Note: the PDK is modified. The flow below ran on IHP SG13G2 with a modified .lib file, in which the cells' delays, pin capacitances and power were randomly rescaled. The results are therefore not those of the original IHP SG13G2. The other PDK files (.lef, .gds, wire RC) are unchanged.

### src/rtl/mini_core_pkg.sv
// mini_core_pkg: shared memory-stage types, encodings and the enable-DFF macro.
`ifndef MINI_CORE_DFF_EN
`define MINI_CORE_DFF_EN(q, d, en, clk, rst_n) \
    always_ff @(posedge clk or negedge rst_n) \
        if (!rst_n) q <= '0; \
        else if (en) q <= d;
`endif

package mini_core_pkg;

    localparam logic [1:0] LS_B = 2'd0;
    localparam logic [1:0] LS_H = 2'd1;
    localparam logic [1:0] LS_W = 2'd2;

    localparam logic [1:0] WB_ALU = 2'd0;
    localparam logic [1:0] WB_MEM = 2'd1;
    localparam logic [1:0] WB_PC4 = 2'd2;

    typedef enum logic {S_IDLE, S_WAIT_RSP} t_mem_state;

    typedef struct packed {
        logic       dmem_rd_en;
        logic       dmem_wr_en;
        logic [1:0] ls_size;
        logic       ld_sign_ext;
        logic [1:0] sel_wb;
        logic       reg_wr_en;
        logic [4:0] reg_dst;
    } t_ctrl_mem;

    function automatic logic misaligned(input logic [1:0] size, input logic [1:0] a);
        return (size == LS_H && a[0]) || (size == LS_W && a != 2'b00);
    endfunction

endpackage

### src/rtl/mini_core_mem_align.sv
// mini_core_mem_align: store byte-lane steering and load extraction/extension.
module mini_core_mem_align
    import mini_core_pkg::*;
(
    input  logic [1:0]  size,
    input  logic        sign_ext,
    input  logic [1:0]  addr,
    input  logic [31:0] st_raw,
    input  logic [31:0] rsp_data,
    output logic [3:0]  byte_en,
    output logic [31:0] st_data,
    output logic [31:0] ld_data
);
    logic [31:0] sh;

    assign sh      = rsp_data >> {addr, 3'b000};
    assign byte_en = size == LS_B ? 4'b0001 << addr
                   : size == LS_H ? 4'b0011 << {addr[1], 1'b0} : 4'b1111;
    assign st_data = size == LS_B ? {4{st_raw[7:0]}}
                   : size == LS_H ? {2{st_raw[15:0]}} : st_raw;
    assign ld_data = size == LS_B ? {{24{sign_ext & sh[7]}}, sh[7:0]}
                   : size == LS_H ? {{16{sign_ext & sh[15]}}, sh[15:0]} : sh;
endmodule

### src/rtl/mini_core_mem.sv
// mini_core_mem: Q103H memory stage with request/response handshake, load timeout,
// misalignment trap and Q104H write-back registers.
module mini_core_mem
    import mini_core_pkg::*;
#(
    parameter int TIMEOUT_CYC = 255
) (
    input  logic        clk,
    input  logic        rst_n,
    input  t_ctrl_mem   ctrl,
    input  logic [31:0] alu_out_q103h,
    input  logic [31:0] dmem_wr_data_q103h,
    input  logic [31:0] pc_plus4_q103h,
    output logic        ready_q103h,
    output logic        dmem_req_valid,
    input  logic        dmem_req_ready,
    output logic [31:0] dmem_req_addr,
    output logic        dmem_req_wr_en,
    output logic [3:0]  dmem_req_byte_en,
    output logic [31:0] dmem_req_wr_data,
    input  logic        dmem_rsp_valid,
    input  logic [31:0] dmem_rsp_data,
    output logic [31:0] reg_wr_data_q104h,
    output logic [4:0]  reg_dst_q104h,
    output logic        reg_wr_en_q104h,
    output logic        misalign_q104h,
    output logic        timeout_q104h
);
    localparam int CW = $clog2(TIMEOUT_CYC + 1) > 8 ? $clog2(TIMEOUT_CYC + 1) : 8;

    t_mem_state    state;
    logic [CW-1:0] cnt;
    logic          mem_op, mis, req_ok, waiting, rsp_hit, timeout_hit;
    logic [31:0]   ld_data, wb_data;

    assign mem_op      = ctrl.dmem_rd_en | ctrl.dmem_wr_en;
    assign mis         = mem_op & misaligned(ctrl.ls_size, alu_out_q103h[1:0]);
    assign req_ok      = state == S_IDLE && mem_op && !mis;
    assign waiting     = state == S_WAIT_RSP;
    assign rsp_hit     = waiting && dmem_rsp_valid;
    // A response arriving in the timeout cycle still wins over the timeout.
    assign timeout_hit = waiting && !dmem_rsp_valid && cnt == CW'(TIMEOUT_CYC);

    assign dmem_req_valid = req_ok & rst_n;
    assign dmem_req_addr  = {alu_out_q103h[31:2], 2'b00};
    assign dmem_req_wr_en = ctrl.dmem_wr_en;

    assign ready_q103h = waiting ? rsp_hit | timeout_hit
                       : req_ok ? ctrl.dmem_wr_en & dmem_req_ready : 1'b1;

    mini_core_mem_align u_align (
        .size     (ctrl.ls_size),
        .sign_ext (ctrl.ld_sign_ext),
        .addr     (alu_out_q103h[1:0]),
        .st_raw   (dmem_wr_data_q103h),
        .rsp_data (dmem_rsp_data),
        .byte_en  (dmem_req_byte_en),
        .st_data  (dmem_req_wr_data),
        .ld_data  (ld_data)
    );

    assign wb_data = ctrl.sel_wb == WB_MEM ? (timeout_hit ? 32'h0 : ld_data)
                   : ctrl.sel_wb == WB_PC4 ? pc_plus4_q103h
                   : ctrl.sel_wb == WB_ALU ? alu_out_q103h : alu_out_q103h;

    always_ff @(posedge clk or negedge rst_n) begin
        if (!rst_n) begin
            state <= S_IDLE;
            cnt   <= '0;
        end else begin
            state <= waiting ? (ready_q103h ? S_IDLE : S_WAIT_RSP)
                   : (req_ok && !ctrl.dmem_wr_en && dmem_req_ready ? S_WAIT_RSP : S_IDLE);
            cnt   <= waiting ? cnt + 1'b1 : '0;
        end
    end

    `MINI_CORE_DFF_EN(reg_wr_data_q104h, wb_data, ready_q103h, clk, rst_n)
    `MINI_CORE_DFF_EN(reg_dst_q104h, ctrl.reg_dst, ready_q103h, clk, rst_n)
    `MINI_CORE_DFF_EN(reg_wr_en_q104h, ctrl.reg_wr_en & ~mis, ready_q103h, clk, rst_n)
    `MINI_CORE_DFF_EN(misalign_q104h, mis, ready_q103h, clk, rst_n)
    `MINI_CORE_DFF_EN(timeout_q104h, timeout_hit, ready_q103h, clk, rst_n)
endmodule

### config.mk
export PLATFORM = ihp-sg13g2
export DESIGN_NAME = mini_core_mem
export DESIGN_NICKNAME = d
export VERILOG_FILES = /design/src/rtl/mini_core_pkg.sv /design/src/rtl/mini_core_mem_align.sv /design/src/rtl/mini_core_mem.sv
export SDC_FILE = /design/constraint.sdc
export NUM_CORES = 1
export LEC_CHECK = 0
export CAP_MARGIN = 20
export CORE_ASPECT_RATIO = 0.9
export CORE_MARGIN = 20
export CORE_UTILIZATION = 55
export CTS_CLUSTER_DIAMETER = 60
export DETAILED_ROUTE_END_ITERATION = 10
export DONT_BUFFER_PORTS = 1
export LIB_FILES = /design/modified/sg13g2_stdcell_typ_1p20V_25C.lib
export PLACE_DENSITY = 0.72
export RECOVER_POWER = 100
export SETUP_SLACK_MARGIN = 0.15
export SLEW_MARGIN = 20
export SYNTH_ARGS = -nofsm -noshare
export SYNTH_HDL_FRONTEND = slang
export SYNTH_SLANG_ARGS = --single-unit
### constraint.sdc
create_clock -name clk -period 3.4 [get_ports clk]
set_clock_uncertainty 0.2 [all_clocks]
set_input_delay 0.68 -clock clk [delete_from_list [all_inputs] [get_ports clk]]
set_output_delay 0.68 -clock clk [all_outputs]
set_load 0.02 [all_outputs]
### ihp-sg13g2_excerpts/config.mk
# Some lines of ihp-sg13g2/config.mk
# A value set with ?= is a default, which the design's own settings replace.
export DONT_USE_CELLS += \
sg13g2_lgcp_1 \
sg13g2_sighold \
sg13g2_slgcp_1 \
sg13g2_dfrbp_2
export IO_PLACER_V ?= Metal2
export IO_PLACER_H ?= Metal3
export CORE_MARGIN ?= 17.5
export PLACE_DENSITY ?= 0.65
export MIN_ROUTING_LAYER    ?= Metal2
export MAX_ROUTING_LAYER    ?= Metal5
### ihp-sg13g2_excerpts/tech.lef
# Some lines of ihp-sg13g2/lef/sg13g2_tech.lef
LAYER Metal2
  TYPE ROUTING ;
  DIRECTION VERTICAL ;
  PITCH 0.48 ;
  WIDTH 0.20 ;
END Metal2
LAYER Metal3
  TYPE ROUTING ;
  DIRECTION HORIZONTAL ;
  PITCH 0.42 ;
  WIDTH 0.20 ;
END Metal3
LAYER Metal4
  TYPE ROUTING ;
  DIRECTION VERTICAL ;
  PITCH 0.48 ;
  WIDTH 0.20 ;
END Metal4
LAYER Metal5
  TYPE ROUTING ;
  DIRECTION HORIZONTAL ;
  PITCH 0.42 ;
  WIDTH 0.20 ;
END Metal5
# Some lines of ihp-sg13g2/lef/sg13g2_stdcell.lef
SITE CoreSite
  CLASS CORE ;
  SIZE 0.48 BY 3.78 ;
END CoreSite
### ihp-sg13g2_excerpts/setRC.tcl
# Some lines of ihp-sg13g2/setRC.tcl
# Resistance in kohm and capacitance in pF, per um of wire. Final timing uses extracted values instead.
set_layer_rc -layer Metal2 -resistance 2.53519E-03 -capacitance 1.69121E-04
set_layer_rc -layer Metal3 -resistance 1.54329E-03 -capacitance 1.82832E-04
set_layer_rc -layer Metal4 -resistance 6.31424E-04 -capacitance 1.66454E-04
set_layer_rc -layer Metal5 -resistance 6.84051E-04 -capacitance 8.57431E-05
set_wire_rc -signal -resistance 2.07259E-03 -capacitance 1.73072E-04
set_wire_rc -clock -resistance 2.48603E-03 -capacitance 1.44812E-04
### ihp-sg13g2_excerpts/modified/cells.lib
/* modified .lib (not the original values) */
/* An excerpt, not the whole library; the values are the modified ones that the flow read. It holds,
   for a selection of cell families, the type with the most instances after synthesis (run 1). It
   also covers part of the worst setup path after layout (run 1). Delay tables are given for some
   arcs of that path, cut to the rows and columns near its slews and loads. Where several tables fit
   an arc's edges, the slowest sets its delay; tables that set no delay on this path are left out.
   The other tables are samples, cut to their first index points. Everything else is left out. */
/* /design/modified/sg13g2_stdcell_typ_1p20V_25C.lib (modified) */
library (sg13g2_stdcell_typ_1p20V_25C) {
  delay_model : table_lookup;
  capacitive_load_unit (1,pf);
  leakage_power_unit : "1pW";
  time_unit : "1ns";
  voltage_unit : "1V";
  nom_voltage : 1.2;
  power_lut_template (POWER_7x7ds1) {
    variable_1 : input_transition_time;
    variable_2 : total_output_net_capacitance;
  }
  lu_table_template (TIMING_DELAY_7x7ds1) {
    variable_1 : input_net_transition;
    variable_2 : total_output_net_capacitance;
  }
  power_lut_template (passive_POWER_7x1ds1) {
    variable_1 : input_transition_time;
  }
  cell (sg13g2_a22oi_1) {
    area : 10.8486;
    cell_leakage_power : 115.258;
    pin (Y) {
      direction : "output";
      function : "!((A1*A2)+(B1*B2))";
      timing () {
        related_pin : "A2";
        timing_sense : negative_unate;
        timing_type : combinational;
        when : "(A1 * B1)";
        cell_rise (TIMING_DELAY_7x7ds1) {
          index_1 ("0.0186, 0.0966");
          index_2 ("0.001, 0.0234, 0.039");
          values ( \
            "0.0834923, 0.261351, 0.383033", \
            "0.124355, 0.307293, 0.429727" \
          );
        }
      }
      internal_power () {
        related_pin : "B2";
        rise_power (POWER_7x7ds1) {
          index_1 ("0.0186, 0.0966, 0.174");
          index_2 ("0.001, 0.0234");
          values ( \
            "0.00239442, 0.00262052", \
            "0.0021494, 0.0024113", \
            "0.00219789, 0.00239334" \
          );
        }
      }
    }
    pin (A1) {
      direction : "input";
      capacitance : 0.00384848;
    }
    pin (A2) {
      direction : "input";
      capacitance : 0.00383866;
    }
    pin (B1) {
      direction : "input";
      capacitance : 0.00376696;
    }
    pin (B2) {
      direction : "input";
      capacitance : 0.00373908;
    }
  }
  cell (sg13g2_and2_1) {
    area : 9.072;
    cell_leakage_power : 133.482;
    pin (X) {
      direction : "output";
      function : "(A*B)";
      timing () {
        related_pin : "A";
        timing_sense : positive_unate;
        timing_type : combinational;
        cell_rise (TIMING_DELAY_7x7ds1) {
          index_1 ("0.0186, 0.0966, 0.174");
          index_2 ("0.001, 0.0234");
          values ( \
            "0.0623196, 0.126977", \
            "0.092578, 0.15815", \
            "0.112434, 0.178783" \
          );
        }
      }
    }
    pin (A) {
      direction : "input";
      capacitance : 0.00251713;
    }
    pin (B) {
      direction : "input";
      capacitance : 0.00251076;
    }
  }
  cell (sg13g2_buf_1) {
    area : 7.2576;
    cell_leakage_power : 70.6029;
    pin (X) {
      direction : "output";
      function : "A";
      timing () {
        related_pin : "A";
        timing_sense : positive_unate;
        timing_type : combinational;
        cell_rise (TIMING_DELAY_7x7ds1) {
          index_1 ("0.0186, 0.0966, 0.174");
          index_2 ("0.001, 0.0234");
          values ( \
            "0.0427428, 0.0991709", \
            "0.0713579, 0.128336", \
            "0.0892577, 0.14687" \
          );
        }
      }
    }
    pin (A) {
      direction : "input";
      capacitance : 0.00205968;
    }
  }
  cell (sg13g2_dfrbpq_1) {
    area : 48.9888;
    cell_leakage_power : 439.044;
    pin (Q) {
      direction : "output";
      function : "IQ";
      timing () {
        related_pin : "CLK";
        timing_sense : non_unate;
        timing_type : rising_edge;
        cell_rise (TIMING_DELAY_7x7ds1) {
          index_1 ("0.0186, 0.0966");
          index_2 ("0.001, 0.0234");
          values ( \
            "0.117234, 0.166167", \
            "0.145412, 0.194776" \
          );
        }
      }
    }
    pin (CLK) {
      direction : "input";
      capacitance : 0.00332362;
      internal_power () {
        rise_power (passive_POWER_7x1ds1) {
          index_1 ("0.0186, 0.0966, 0.174");
          values ( \
            "0.0127038, 0.0122596, 0.0122899" \
          );
        }
      }
    }
    pin (D) {
      direction : "input";
      capacitance : 0.00170354;
    }
    pin (RESET_B) {
      direction : "input";
      capacitance : 0.00610399;
    }
    ff (IQ,IQN) {
      clear : "RESET_B'";
      clocked_on : "CLK";
      next_state : "D";
    }
  }
  cell (sg13g2_inv_1) {
    area : 5.4432;
    cell_leakage_power : 36.5419;
    pin (Y) {
      direction : "output";
      function : "!(A)";
      timing () {
        related_pin : "A";
        timing_sense : negative_unate;
        timing_type : combinational;
        cell_fall (TIMING_DELAY_7x7ds1) {
          index_1 ("0.0966, 0.174, 0.3294");
          index_2 ("0.039, 0.0648");
          values ( \
            "0.138379, 0.190157", \
            "0.174593, 0.231274", \
            "0.231363, 0.300152" \
          );
        }
      }
    }
    pin (A) {
      direction : "input";
      capacitance : 0.00278143;
    }
  }
  cell (sg13g2_mux2_1) {
    area : 18.144;
    cell_leakage_power : 142.877;
    pin (X) {
      direction : "output";
      function : "(!S*A0)+(S*A1)";
      timing () {
        related_pin : "A0";
        timing_sense : positive_unate;
        timing_type : combinational;
        cell_rise (TIMING_DELAY_7x7ds1) {
          index_1 ("0.0186, 0.0966, 0.174");
          index_2 ("0.001, 0.0234");
          values ( \
            "0.0940926, 0.1782", \
            "0.136389, 0.220893", \
            "0.165171, 0.250739" \
          );
        }
      }
      internal_power () {
        related_pin : "S";
        rise_power (POWER_7x7ds1) {
          index_1 ("0.0186, 0.0966, 0.174");
          index_2 ("0.001, 0.0234, 0.039");
          values ( \
            "0.00726142, 0.0075659, 0.0075879", \
            "0.00718834, 0.00747738, 0.0075241", \
            "0.00716338, 0.00739578, 0.00744506" \
          );
        }
      }
    }
    pin (A0) {
      direction : "input";
      capacitance : 0.0035313;
    }
    pin (A1) {
      direction : "input";
      capacitance : 0.00366345;
    }
    pin (S) {
      direction : "input";
      capacitance : 0.00641389;
    }
  }
  cell (sg13g2_nand2_1) {
    area : 7.2576;
    cell_leakage_power : 48.7474;
    pin (Y) {
      direction : "output";
      function : "!(A*B)";
    }
    pin (A) {
      direction : "input";
      capacitance : 0.00378057;
    }
    pin (B) {
      direction : "input";
      capacitance : 0.00390134;
    }
  }
  cell (sg13g2_nand2b_1) {
    area : 9.072;
    pin (Y) {
      direction : "output";
      function : "!(!A_N*B)";
      timing () {
        related_pin : "B";
        timing_sense : negative_unate;
        timing_type : combinational;
        cell_rise (TIMING_DELAY_7x7ds1) {
          index_1 ("0.0966, 0.174");
          index_2 ("0.0234, 0.039");
          values ( \
            "0.141858, 0.189031", \
            "0.178588, 0.231025" \
          );
        }
      }
    }
    pin (A_N) {
      direction : "input";
      capacitance : 0.00293726;
    }
    pin (B) {
      direction : "input";
      capacitance : 0.00396323;
    }
  }
  cell (sg13g2_nand3_1) {
    area : 9.072;
    pin (Y) {
      direction : "output";
      function : "!(A*B*C)";
      timing () {
        related_pin : "B";
        timing_sense : negative_unate;
        timing_type : combinational;
        cell_fall (TIMING_DELAY_7x7ds1) {
          index_1 ("0.174, 0.3294");
          index_2 ("0.001, 0.0234");
          values ( \
            "0.102223, 0.269888", \
            "0.126715, 0.327039" \
          );
        }
      }
    }
    pin (A) {
      direction : "input";
      capacitance : 0.0037725;
    }
    pin (B) {
      direction : "input";
      capacitance : 0.00394243;
    }
    pin (C) {
      direction : "input";
      capacitance : 0.00390271;
    }
  }
  cell (sg13g2_nor3_1) {
    area : 9.072;
    cell_leakage_power : 63.7063;
    pin (Y) {
      direction : "output";
      function : "!(A+B+C)";
      timing () {
        related_pin : "A";
        timing_sense : negative_unate;
        timing_type : combinational;
        cell_rise (TIMING_DELAY_7x7ds1) {
          index_1 ("0.0186, 0.0966");
          index_2 ("0.001, 0.0234");
          values ( \
            "0.0844433, 0.303162", \
            "0.112574, 0.333282" \
          );
        }
      }
    }
    pin (A) {
      direction : "input";
      capacitance : 0.00370351;
    }
    pin (B) {
      direction : "input";
      capacitance : 0.00371738;
    }
    pin (C) {
      direction : "input";
      capacitance : 0.00356547;
    }
  }
  cell (sg13g2_o21ai_1) {
    area : 9.072;
    cell_leakage_power : 122.841;
    pin (Y) {
      direction : "output";
      function : "!((A1+A2)*B1)";
      timing () {
        related_pin : "A1";
        timing_sense : negative_unate;
        timing_type : combinational;
        cell_rise (TIMING_DELAY_7x7ds1) {
          index_1 ("0.0186, 0.0966");
          index_2 ("0.001, 0.0234");
          values ( \
            "0.0507995, 0.169957", \
            "0.0724647, 0.194584" \
          );
        }
      }
    }
    pin (A1) {
      direction : "input";
      capacitance : 0.0032704;
    }
    pin (A2) {
      direction : "input";
      capacitance : 0.00324038;
    }
    pin (B1) {
      direction : "input";
      capacitance : 0.00311334;
    }
  }
  cell (sg13g2_or2_1) {
    area : 9.072;
    cell_leakage_power : 68.937;
    pin (X) {
      direction : "output";
      function : "(A+B)";
      timing () {
        related_pin : "A";
        timing_sense : positive_unate;
        timing_type : combinational;
        cell_rise (TIMING_DELAY_7x7ds1) {
          index_1 ("0.0186, 0.0966, 0.174");
          index_2 ("0.001, 0.0234, 0.039");
          values ( \
            "0.071022, 0.15415, 0.208875", \
            "0.117848, 0.201635, 0.256428", \
            "0.148046, 0.232929, 0.287669" \
          );
        }
      }
    }
    pin (A) {
      direction : "input";
      capacitance : 0.00306125;
    }
    pin (B) {
      direction : "input";
      capacitance : 0.00284843;
    }
  }
  cell (sg13g2_tielo) {
    area : 7.2576;
    cell_leakage_power : 27.1886;
    pin (L_LO) {
      direction : "output";
      function : "0";
    }
  }
  cell (sg13g2_xnor2_1) {
    area : 14.5152;
    cell_leakage_power : 109.07;
    pin (Y) {
      direction : "output";
      function : "!(A^B)";
    }
    pin (A) {
      direction : "input";
      capacitance : 0.00685858;
    }
    pin (B) {
      direction : "input";
      capacitance : 0.00620774;
    }
  }
  cell (sg13g2_xor2_1) {
    area : 14.5152;
    pin (X) {
      direction : "output";
      function : "(A^B)";
      timing () {
        related_pin : "A";
        timing_sense : positive_unate;
        timing_type : combinational;
        when : "!B";
        cell_fall (TIMING_DELAY_7x7ds1) {
          index_1 ("0.0186, 0.0966");
          index_2 ("0.001, 0.0234");
          values ( \
            "0.0841506, 0.143222", \
            "0.111919, 0.171964" \
          );
        }
      }
    }
    pin (A) {
      direction : "input";
      capacitance : 0.00700923;
    }
    pin (B) {
      direction : "input";
      capacitance : 0.00626544;
    }
  }
}
(results with the modified .lib)
== Word-level counts from Yosys, hierarchy flattened ==
Cells that the tools add are included.

* $add $sub $neg: 1
* Multipliers: 0
* Div/mod/pow operators: 0
* Magnitude comparators: 0
* Equal/unequal tests: 5
* Shifts and indexed selects: 3
* Mux-type cells: 15
* Bitwise operators: 10
* Reductions and logical operators: 15

{| class="wikitable"
|+ Operators by type and width
! kind !! number
|-
| $mux 32 || 7
|-
| $shr 32x5->32 || 1
|-
| $logic_and 1x1->1 || 9
|-
| $add 8x1->8 const B || 1
|-
| $eq 8x8->1 const B || 1
|-
| $mux 4 || 2
|-
| $mux 8 || 1
|-
| $and 1x1->1 || 6
|-
| $mux 1 || 5
|-
| $eq 2x1->1 const B || 2
|-
| $eq 2x2->1 const B || 2
|-
| $shl 1x2->4 const A || 1
|-
| $shl 2x2->4 const A || 1
|-
| $logic_not 1->1 || 3
|-
| $logic_not 2->1 || 1
|-
| $not 1->1 || 2
|-
| $or 1x1->1 || 2
|-
| $reduce_bool 2->1 || 1
|-
| $logic_or 1x1->1 || 1
|}

* Bits in registers: 49
* Latch bits: 0
* Bits in writable memories: 0
* Memory bits (read-only): 0
* Input port bits: 145
* Output and inout bits: 111
* Memories kept: 0

== Logic depth before layout (Yosys ltp) ==
Gate-level depths: netlist (run 1).

* Depth after elaboration: 10
* Depth in mapped cells: 9

== Hierarchy ==
A second synthesis (run 1) with hierarchy kept.

* Cells, all modules: 478
* Area, all modules: 7223.4 µm²

{| class="wikitable"
|+ By module, submodules not included
! module !! instances !! cells an instance !! area each (µm²) !! seq. area each (µm²)
|-
| mini_core_mem || 1 || 287 || 5068.2 || 2400.5
|-
| mini_core_mem_align || 1 || 191 || 2155.2 || 0.0
|}

== Worst setup path before layout (run 1) ==
No wires, ideal clock.

* Path type: input to output
* Start: in alu_out_q103h[0]
* End: out dmem_req_byte_en[0]
* Data arrival time: 1602 ps
* Setup slack: 918 ps
* Cell stages on the path: 6
* Cell sequence: buf_2 buf_4 buf_1 buf_1 nand2_1 a21o_1

* Word-level cells in the longest chain between the ends: 2

{| class="wikitable"
|+ RTL lines
! item !! RTL line !! RTL
|-
| start, declared || mini_core_mem.sv:11 || <nowiki>input logic [31:0] alu_out_q103h,</nowiki>
|-
| $shl 1x2->4 || mini_core_mem_align.sv:17 || <nowiki>assign byte_en = size == LS_B ? 4'b0001 << addr</nowiki>
|-
| $mux 4 || mini_core_mem_align.sv:17 ||
|-
| end, declared || mini_core_mem.sv:19 || <nowiki>output logic [3:0] dmem_req_byte_en,</nowiki>
|}

Every way passes these cells.

== Worst setup path in the final report (run 1) ==
* Start: in ctrl[10] (netlist name)
* End: out ready_q103h

* Word-level cells in the longest chain between the ends: 8
* Elaborated cells on any way between the ends: 10
* Classes of those cells: eq/ne (2); mux (2); bitwise (1); reduce/logical (5)

{| class="wikitable"
|+ RTL lines
! item !! RTL line !! RTL
|-
| start, declared || mini_core_mem.sv:10 || <nowiki>input t_ctrl_mem ctrl,</nowiki>
|-
| $eq 2x1->1 or $eq 2x2->1 (tied branches) || mini_core_pkg.sv:32 || <nowiki>return (size == LS_H && a[0]) || (size == LS_W && a != 2'b00);</nowiki>
|-
| $logic_and 1x1->1 || mini_core_pkg.sv:32 ||
|-
| $logic_or 1x1->1 * || mini_core_pkg.sv:32 ||
|-
| $and 1x1->1 * || mini_core_mem.sv:37 || <nowiki>assign mis = mem_op & misaligned(ctrl.ls_size, alu_out_q103h[1:0]);</nowiki>
|-
| $logic_not 1->1 * || mini_core_mem.sv:38 || <nowiki>assign req_ok = state == S_IDLE && mem_op && !mis;</nowiki>
|-
| $logic_and 1x1->1 * || mini_core_mem.sv:38 ||
|-
| $mux 1 * || mini_core_mem.sv:49 || <nowiki>: req_ok ? ctrl.dmem_wr_en & dmem_req_ready : 1'b1;</nowiki>
|-
| $mux 1 * || mini_core_mem.sv:48 || <nowiki>assign ready_q103h = waiting ? rsp_hit | timeout_hit</nowiki>
|-
| end, declared || mini_core_mem.sv:14 || <nowiki>output logic ready_q103h,</nowiki>
|}

Every way passes the cells marked *; elsewhere a longest branch is shown, timed or not.

== Cells and area after synthesis (run 1), for the excerpt's cell types ==
{| class="wikitable"
|+ Instances and area
! cell !! number !! total area (µm²)
|-
| mux2_1 || 91 || 1651.1
|-
| buf_1 || 70 || 508.0
|-
| dfrbpq_1 || 49 || 2400.5
|-
| a22oi_1 || 49 || 531.6
|-
| inv_1 || 48 || 261.3
|-
| o21ai_1 || 42 || 381.0
|-
| and2_1 || 28 || 254.0
|-
| nand2_1 || 20 || 145.2
|-
| nor3_1 || 16 || 145.2
|-
| nand2b_1 || 12 || 108.9
|-
| xnor2_1 || 6 || 87.1
|-
| nand3_1 || 4 || 36.3
|-
| xor2_1 || 2 || 29.0
|-
| or2_1 || 1 || 9.1
|-
| tielo || 1 || 7.3
|-
| types not in the excerpt (16) || 82 || 999.7
|-
| all cells || 521 || 7555.1
|}

== Slew, load and delay along the final worst setup path (run 1) ==
Extracted parasitics: loads include the wires, and delays are computed at the effective capacitance, not at the whole load.

* Path type: input to output
* Input arrival: 0.6800 ns

{| class="wikitable"
|+ Arcs
! cell !! arc !! edge in and out !! wire delay to the input (ns) !! input transition (ns) !! output load (pF) !! cell delay (ns) !! output arrival (ns)
|-
| xor2_1 || A->X || fall->fall || 0.0045 || 0.0091 || 0.0051 || 0.0914 || 0.7760
|-
| a22oi_1 || A2->Y || fall->rise || 0.0000 || 0.0456 || 0.0250 || 0.2894 || 1.0654
|-
| nand3_1 || B->Y || rise->fall || 0.0009 || 0.3233 || 0.0102 || 0.2072 || 1.2735
|-
| nand2b_1 || B->Y || fall->rise || 0.0001 || 0.1480 || 0.0261 || 0.1748 || 1.4484
|-
| inv_1 || A->Y || rise->fall || 0.0003 || 0.1416 || 0.0463 || 0.1741 || 1.6228
|}

* Data arrival time: 1.6243 ns
* Required time: 2.5200 ns
* Setup slack: 0.8957 ns

(results with the modified .lib)
==> metrics.txt, run 1 <==
status complete, no violations; crit share post-route around 74%; Final Power about 1.7 mW; maximum vdd ir drop 3.95 mV; Slew @ Worst Pin about 0.45 ns; Leak Pwr approximately 210 nW; vias after detailed routing 3400; top fanout value on the critical path 33; R2R Setup Slk around 1.0 ns; vias in the first global route between 3000 and 4000; Final GP Congestion roughly 0.62; HP Start cnt[0]$_DFF_PN0_; Slew HR between 80% and 90%; clk buf depth 2; DRT iter0 DRCs 197; share of the synthesized area in the top cell type a little under a third; Layout Area Growth over Synthesis -4.68%; data required time of the worst path between 2 and 3 ns; Post-Place Cell Area between 6000 and 7000 um^2; CTS tree built; post-route minimum period ~2.5 ns; die area about 25000 um^2; drt pass-1 iters 4; grt ovf 0; RR Endpoint reg_wr_data_q104h[12]$_DFFE_PN0P_; critical-path cell list xor2_1 -> a22oi_1 -> nand3_1 -> nand2b_1 -> inv_1; Hold Path Class flip-flop to flip-flop; ant diodes 0; clock root buffer buf_4; Fillers 735; critical path launch point type input pin; warning count from the yosys run 1; R2R depth 8; row count 28; DR vias/cell 7.11; worst hold margin between 0.05 and 0.06 ns; share of layout cells above drive strength 1 just under 4%; DIE WIDTH ~160 um; # hold bufs at CTS 0; Synth area leader dfrbpq_1; first-pass GRT wire length 26700 um; RSZ-0062 raised after global routing false; DRT antenna net count 0; setup_tns 0 ns; Hold EP cnt[0]$_DFF_PN0_; worst hold stages 1; Port Buffers 0; # DRC 0; pins over their fanout limit 0; Mapped Cells roughly 520; Slew Viols, Final 0; crit end category output port; WL final between 15000 and 20000 um; Seq/Total Area, Yosys approximately a third; DP Wirelength approximately 16000 um; critical path class input pin to output port; FMAX roughly 400 MHz; Initial Util between 50% and 60%; clock sink count 49; post-CTS setup buffer count 0; CTS buffer count 9; final design utilization around 55%; post-CTS sizing 0; Avg WL per Cell 38.7 um; clock-pin slew on the worst setup and hold paths roughly 0.040 ns; Post-Layout Inst Area about 7200 um^2; Clk Latency, worst-skew pair around 0.19 ns; prevailing post-synth register cell dfrbpq_1; critical path's slowest cell a22oi_1; Die Ht about 150 um; tap cells 0; Clock H-tree levels 3; syn_area_per_cell between 10 and 15 um^2; largest net degree at the start of global routing 51; Core Area between 10000 and 15000 um^2; Netlist Area Pre-Place about 7600 um^2; Yosys cell types 31; Tot GR Track Use 9.74%; CP max stage delay 0.29 ns; Final Hold Fails 0; Max-Cap Viols 0; Synth area leaders dfrbpq_1, mux2_1, a22oi_1, buf_1, o21ai_1; Critical R2R Launch cnt[0]$_DFF_PN0_; Final Setup Violations 0; pwr/cell area between 200 and 250 nW/um^2; IO Pins 256; crit path DAT about 1.6 ns; post-synthesis register bit count around 50; NumNets Final slightly above 600; initial antenna violation count 0
-- how the worst max path moves through the flow --
stage / startpoint / end / slack [ns] / cells after the start
floorplan: alu_out_q103h[0] / dmem_req_byte_en[0] / 0.92 / 6
detailed placement: alu_out_q103h[1] / reg_wr_data_q104h[12]$_DFFE_PN0P_ / 0.87 / 8
finish: ctrl[10] / ready_q103h / 0.90 / 5
CTS: ctrl[10] / ready_q103h / 0.88 / 5
global route: ctrl[10] / ready_q103h / 0.68 / 5
global placement: ctrl[10] / ready_q103h / 0.93 / 5
-- layout make-up --
| type | instances | area [um^2] | share of cell area [%] |
|---|---|---|---|
| Inverter | 49 | 267 | 3.70 |
| Tie cell | 2 | 14.5 | 0.202 |
| Timing Repair Buffer | 22 | 160 | 2.22 |
| Sequential cell | 49 | 2400 | 33.3 |
| Multi-Input combinational cell | 340 | 4130 | 57.3 |
| Clock buffer | 16 | 232 | 3.22 |
-- where the power goes --
part	total [mW]	internal (mW)	switching, mW
clock network	0.298	0.155	0.143
registers	1.15	1.04	0.113
logic	0.252	0.112	0.141
-- synthesized netlist by cell type, types with 5 or more instances --
cell type	number
dfrbpq_1	49
nor3_1	16
nand2b_1	12
a21oi_1	29
xnor2_1	6
o21ai_1	42
buf_2	5
inv_1	48
buf_1	70
nor2_1	10
nor2b_1	13
mux2_1	91
and2_1	28
nand2_1	20
a22oi_1	49
a21o_1	5
-- worst max-delay path, delay by kind of cell --
family,cells,cell delay [ns]
buffers and inverters,1,0.17
AND/OR/NAND/NOR,2,0.38
XOR/XNOR,1,0.09
AO/OA/AOI/OAI,1,0.29
-- routing by layer --
metal   track usage, %  share of wire [%]  routed length [um]
Metal5               0                  0                   0
Metal2            24.8                 53                9730
Metal3            15.1                 44                8060
Metal4          0.0179                3.7                 693
-- metrics by stage --
step	setup WS [ns]	std cells
finish	0.896	478
global route	0.682	478
CTS	0.876	478
floorplan	0.918	522
detailed placement	0.875	462
global placement	0.929	462
-- kinds of logic after synthesis --
logic type	count (synthesis)	synth area share (%)
AOI/OAI and AO/OA	127	16.8
xor gates and xnor gates	8	1.54
muxes	94	23.4
and+or+nand+nor	111	13.1
DFF	49	31.8
buffers and inverters	131	13.3
other	1	0.0961
-- state kept, by name (all words and copies together) (netlist names) --
| name | cells |
|---|---|
| reg_dst_q104h | 5 |
| reg_wr_data_q104h | 32 |
| timeout_q104h | 1 |
| cnt | 8 |
| misalign_q104h | 1 |
| reg_wr_en_q104h | 1 |
| state | 1 |
-- layout by cell type, fill, tap and decap left out --
cell type	n
nand4_1	1
nor2b_1	13
or2_1	1
xor2_1	2
nor4_1	1
nor2_1	11
nor3_1	16
buf_4	16
a21oi_2	2
xnor2_1	6
nor4_2	1
inv_1	49
mux4_1	3
nand3b_1	1
a21o_1	5
a22oi_1	49
and3_1	2
a21oi_1	29
and2_1	28
tielo	2
nand3_1	4
mux2_1	91
buf_1	22
nand2_1	20
dfrbpq_1	49
o21ai_1	42
nand2b_1	12
No activity file was read; power rests on OpenSTA's default activity.
==> inputs of run 2 (changes only) <==
clock period = 2.55 ns   (was 3.4 ns; I/O delays follow)
(results with the modified .lib)
==> run 2 against run 1 <==
Against the previous run: die area is the same; largest power group unchanged; worst setup slack lost 0.53 ns; hold slack worse by 0.0053 ns; sequential power is 33% higher; global-route usage rose by 0.060 points; combinational power rose by 34%; via count down 0.71%; sequential cell count is the same; first-iteration DRC count up 12%; cell count did not move.
==> metrics.txt, run 2 (same netlist as run 1, synthesis figures left out) <==
FMAX about 460 MHz; largest net degree at the start of global routing 51 (unchanged); Final GP Congestion 0.624 (about the same); DIE WIDTH 164 um (unchanged); critical path class flip-flop to output port; clock-pin slew on the worst setup and hold paths 0.04 ns (about the same); share of layout cells above drive strength 1 3.97% (unchanged); Tot GR Track Use 9.80% (+0.060 points); Metal3 routed WL 8080 um (+0.16%); IO Pins 256 (unchanged); Placement Setup Slack 0.371 ns (-0.503 ns); grt Metal4 use 0.107% (+0.089 points); tap cells 0 (unchanged); GR Util Metal2 24.6% (-0.23 points); Final WS setup 0.363 ns (-0.532 ns); Core Area 13100 um^2 (unchanged); critical path's slowest cell nand4_1; Slew @ Worst Pin 0.684 ns (+0.239 ns); Final Setup Violations 0 (unchanged); DRT antenna net count 0 (unchanged); Hold Path Class flip-flop to flip-flop; top fanout value on the critical path 8 (-76%); gr busiest metal Metal2; DR vias/cell 7.06 (-0.71%); WL Metal2 10100 um (+4.0%); post-CTS setup buffer count 0 (unchanged); final design utilization 55.2% (+0.056 points); Die Ht 151 um (unchanged); setup_tns 0 ns (unchanged); clock sink count 49 (unchanged); # DRC 0 (unchanged); clock root buffer buf_4; routing usage on Metal3 15.4% (+0.33 points); Initial Util 57.9% (unchanged); Slew Viols, Final 0 (unchanged); drt pass-1 iters 4 (unchanged); CP max stage delay 0.27 ns (-0.02 ns); # hold bufs at CTS 0 (unchanged); maximum vdd ir drop 5.90 mV (+49%); Avg WL per Cell 38.8 um (+0.44%); status complete, no violations; WL final 18600 um (+0.44%); CTS buffer count 9 (unchanged); vias after detailed routing 3376 (-0.71%); DP Wirelength 15500 um (-0.62%); ant diodes 0 (unchanged); Leak Pwr 212 nW (-0.20%); Slew HR 72.7% (-9.5 points); initial antenna violation count 0 (unchanged); Largest register FFs 32 (unchanged); post-CTS sizing 0 (unchanged); pins over their fanout limit 0 (unchanged); CTS tree built; Final Hold Fails 0 (unchanged); Max-Cap Viols 0 (unchanged); most frequent cells in the layout mux2_1, a22oi_1, dfrbpq_1; crit end category output port; critical path launch point type flip-flop; clk buf depth 2 (unchanged); critical-path cell list nand4_1 -> nor2_1 -> a21oi_1 -> nand2b_1 -> inv_8; die area 24700 um^2 (unchanged); Clk Latency, worst-skew pair 0.19 ns (about the same); NumNets Final 618 (unchanged); data required time of the worst path 1.84 ns (-0.68 ns); post-route minimum period about 2.2 ns; RSZ-0062 raised after global routing false; Clock H-tree levels 3 (unchanged); row count 28 (unchanged); Fillers 742 (+0.95%); crit share post-route between 80% and 90%; pwr/cell area 314 nW/um^2 (+33%); crit path DAT 1.48 ns (-0.14 ns); Port Buffers 0 (unchanged); vias in the first global route 3461 (+1.7%); Metal4 WL post-DR 371 um (-46%); first-pass GRT wire length 26900 um (+0.97%); commonest non-fill, non-tap cell in the layout mux2_1; grt ovf 0 (unchanged); DRT iter0 DRCs 220 (+12%); Layout Area Growth over Synthesis -4.59%
run 2: cell types whose count changed in the layout (fill, tap and decap cells not counted):
cell     previous run  this run
inv_1              49        48
a21oi_1            29        30
inv_8               0         1
a21oi_2             2         1
run 2: worst paths after layout:
check | cells past startpoint | slack, ns | end | startpoint
min in group asynchronous | 0 | 0.19 | reg_wr_data_q104h[7]$_DFFE_PN0P_ | rst_n
hold / removal | 1 | 0.05 | cnt[0]$_DFF_PN0_ | cnt[0]$_DFF_PN0_
setup reg to reg | 7 | 0.49 | reg_dst_q104h[2]$_DFFE_PN0P_ | cnt[0]$_DFF_PN0_
setup / recovery | 5 | 0.36 | ready_q103h | cnt[0]$_DFF_PN0_
max in group asynchronous | 0 | 1.92 | reg_wr_data_q104h[20]$_DFFE_PN0P_ | rst_n
hold reg to reg | 1 | 0.05 | cnt[0]$_DFF_PN0_ | cnt[0]$_DFF_PN0_
run 2: worst max-delay path: cells and delay by family, from the launching register on:
kind	cells	cell delay, ns
AND/OR/NAND/NOR	3	0.75
flip-flops	1	0.18
AO/OA/AOI/OAI	1	0.27
buffers and inverters	1	0.08
run 2: report_power, final:
group	switching, mW	internal, mW	total [mW]
Clock	0.186	0.206	0.393
Combinational	0.187	0.150	0.337
Sequential	0.152	1.38	1.53
Total	0.525	1.74	2.26
run 2: layout make-up:
cell class	count	area, um^2	share of cell area (%)
clock buffers	16	232	3.22
inverters	49	279	3.88
repair buffers	22	160	2.21
flip-flops and latches	49	2400	33.3
tie cells	2	14.5	0.201
multi-input cells	340	4120	57.2
run 2: layer usage:
metal / up-vias / part of all wire [%]
Metal5: - / 0
Metal4: 0 / 2.0
Metal3: 67 / 43
Metal2: 1605 / 55
Metal1: 1704 / -
run 2: per-stage QoR:
step / hold slack [ns] / power [mW] / cell area [um^2] / cells
after global routing: 0.0637 / 2.34 / 7210 / 478
after floorplan: 0.0414 / 1.87 / 7560 / 522
final: 0.0539 / 2.26 / 7210 / 478
after detailed placement: 0.0456 / 1.89 / 7000 / 462
after global placement: 0.0407 / 1.88 / 7000 / 462
after CTS: 0.0550 / 2.27 / 7230 / 478
==> inputs of run 3 (changes only) <==
==> constraint.sdc (replaced) <==
create_clock -name clk -period 2.55 [get_ports clk]
set_clock_uncertainty 0.2 [all_clocks]
set_input_delay 0.765 -clock clk [delete_from_list [all_inputs] [get_ports clk]]
set_output_delay 0.765 -clock clk [all_outputs]
set_load 0.02 [all_outputs]
(results with the modified .lib)
==> run 3 against run 2 <==
Against the previous run: cell count grew 1.9%; sequential power is essentially flat; non-clock buffer count grew 9; core utilization grew 0.43 points; sequential share of layout area shrank 0.26 points; maximum frequency shrank 8.8%; critical path depth grew 1; design area grew 0.78%; clock power grew 1%; wire length grew 3.0%; critical endpoint unchanged.
==> metrics.txt, run 3 (same netlist as run 1, synthesis figures left out) <==
Hold Path Class flip-flop to flip-flop; drt pass-1 iters 4 (unchanged); Slew HR 81.0% (+8.3 points); net load switching power 0.530 mW (+0.85%); CTS tree built; Max-Cap Viols 0 (unchanged); Largest register FFs 32 (unchanged); crit path DAT 1.43 ns (-0.05 ns); pins over their fanout limit 0 (unchanged); Clock H-tree levels 3 (unchanged); R2R depth 8 (+1); Final Power 2.27 mW (+0.34%); grt ovf 0 (unchanged); top fanout value on the critical path 14 (+6); internal power 1.74 mW (+0.19%); Port Buffers 0 (unchanged); DR vias/cell 7.17 (+1.6%); clock root buffer buf_4; largest net degree at the start of global routing 51 (unchanged); placed insts 467 (+1.1%); R2R Setup Slk 0.51 ns (+0.02 ns); IO Pins 256 (unchanged); FMAX 417 MHz (-8.8%); clock-pin slew on the worst setup and hold paths 0.05 ns (about the same); clock power share 17.5% (about the same); Core Area 13100 um^2 (unchanged); worst setup path start ctrl[9]; setup_tns 0 ns (unchanged); Slew Viols, Final 0 (unchanged); clock sink count 49 (unchanged); status complete, no violations; NumNets Final 627 (+1.5%); DIE WIDTH 164 um (unchanged); maximum vdd ir drop 6.14 mV (+3.9%); RSZ-0062 raised after global routing true; Leak Pwr 211 nW (-0.50%); commonest non-fill, non-tap cell in the layout mux2_1; pwr/cell area 312 nW/um^2 (-0.43%); die area 24700 um^2 (unchanged); crit end category output port; Avg WL per Cell 39.3 um (+1.1%); Tot GR Track Use 10.0% (+0.25 points); DRT antenna net count 0 (unchanged); Initial Util 57.9% (unchanged); combinational power share 15.2% (+0.3 points); WL final 19100 um (+3.0%); # DRC 0 (unchanged); initial antenna violation count 0 (unchanged); CP Capture Point ready_q103h; row count 28 (unchanged); Slew @ Worst Pin 0.477 ns (-0.208 ns); Critical R2R Launch cnt[0]$_DFF_PN0_; DRT iter0 DRCs 286 (+30%); DP Wirelength 16000 um (+3.5%); Final Setup Violations 0 (unchanged); Non-Filler Instances 487 (+1.9%); most frequent cells in the layout mux2_1, a22oi_1, dfrbpq_1; RR Endpoint reg_wr_data_q104h[15]$_DFFE_PN0P_; critical path class input pin to output port; vias after detailed routing 3493 (+3.5%); Reg power frac 67.3% (-0.4 points); clk buf depth 2 (unchanged); Die Ht 151 um (unchanged); # hold bufs at CTS 0 (unchanged); first-pass GRT wire length 27200 um (+1.1%); ant diodes 0 (unchanged); Clk Latency, worst-skew pair 0.19 ns (about the same); Layout Area Growth over Synthesis -3.84%; share of layout cells above drive strength 1 3.90% (-0.073 points); switching part of the total power 23.3% (+0.12 points); Final GP Congestion 0.621 (-0.45%); CTS buffer count 9 (unchanged); Final Hold Fails 0 (unchanged); tap cells 0 (unchanged); crit share post-route 94.0% (+8.3 points); data required time of the worst path 1.59 ns (-0.25 ns); critical path launch point type input pin; post-route minimum period 2.40 ns (+0.211 ns); vias in the first global route 3487 (+0.75%)
run 3: cell types whose count changed in the layout (fill, tap and decap cells not counted), sizes merged:
cell / before / now
buf: 38 / 47
run 3: final cells by class:
class	instances	area, um^2
Multi-Input combinational cell	340	4110
Timing Repair Buffer	31	227
Tie cell	2	14.5
Clock buffer	16	232
Inverter	49	279
Sequential cell	49	2400
Fill cell	741	5790
run 3: worst max-delay path: stages:
cell and delay (ns):
xor2_1 0.09, a22oi_1 0.11, buf_1 0.11, nand3_1 0.13, nand2b_1 0.16, inv_8 0.06
run 3: through the flow:
stage	worst slack, ns	hold slack, ns	cell area (um^2)	utilization [%]
after floorplan	0.0707	0.0414	7660	-
after global placement	0.0924	0.0318	7040	53.9
after detailed placement	0.0607	0.0337	7040	53.9
after CTS	0.159	0.0396	7280	55.8
after global routing	0.0852	0.0504	7270	55.7
final	0.152	0.0460	7270	55.7
run 3: worst min-delay path by stage:
stage | startpoint | endpoint | cells past startpoint
CTS | state$_DFF_PN0_ | cnt[1]$_DFF_PN0_ | 1
global placement | state$_DFF_PN0_ | cnt[3]$_DFF_PN0_ | 1
global route | state$_DFF_PN0_ | cnt[1]$_DFF_PN0_ | 1
detailed placement | state$_DFF_PN0_ | cnt[1]$_DFF_PN0_ | 1
floorplan | cnt[0]$_DFF_PN0_ | cnt[0]$_DFF_PN0_ | 2
finish | state$_DFF_PN0_ | cnt[1]$_DFF_PN0_ | 1
run 3: per-layer routing:
layer / track usage [%] / wire length (um) / up-vias
Metal1: - / - / 1719
Metal2: 24.3 / 9540 / 1682
Metal3: 16.3 / 8750 / 92
Metal4: 0.322 / 843 / 0
Metal5: 0 / 0 / -
run 3: power groups by stage:
| stage | combinational [mW] | clock, mW | sequential, mW |
|---|---|---|---|
| after floorplan | 0.375 | 0 | 1.50 |
| after global placement | 0.332 | 0 | 1.54 |
| after detailed placement | 0.342 | 0 | 1.54 |
| after CTS | 0.343 | 0.405 | 1.53 |
| after global routing | 0.378 | 0.434 | 1.54 |
| final | 0.346 | 0.398 | 1.53 |
run 3: timing repair:
| item | CTS | global route |
|---|---|---|
| endpoints found under the hold margin | 0 | 0 |
| resized for setup | 0 | 3 |
| pin swaps | 1 | 1 |
| setup buffers | 2 | 2 |
| endpoints found under the setup margin | 2 | 2 |
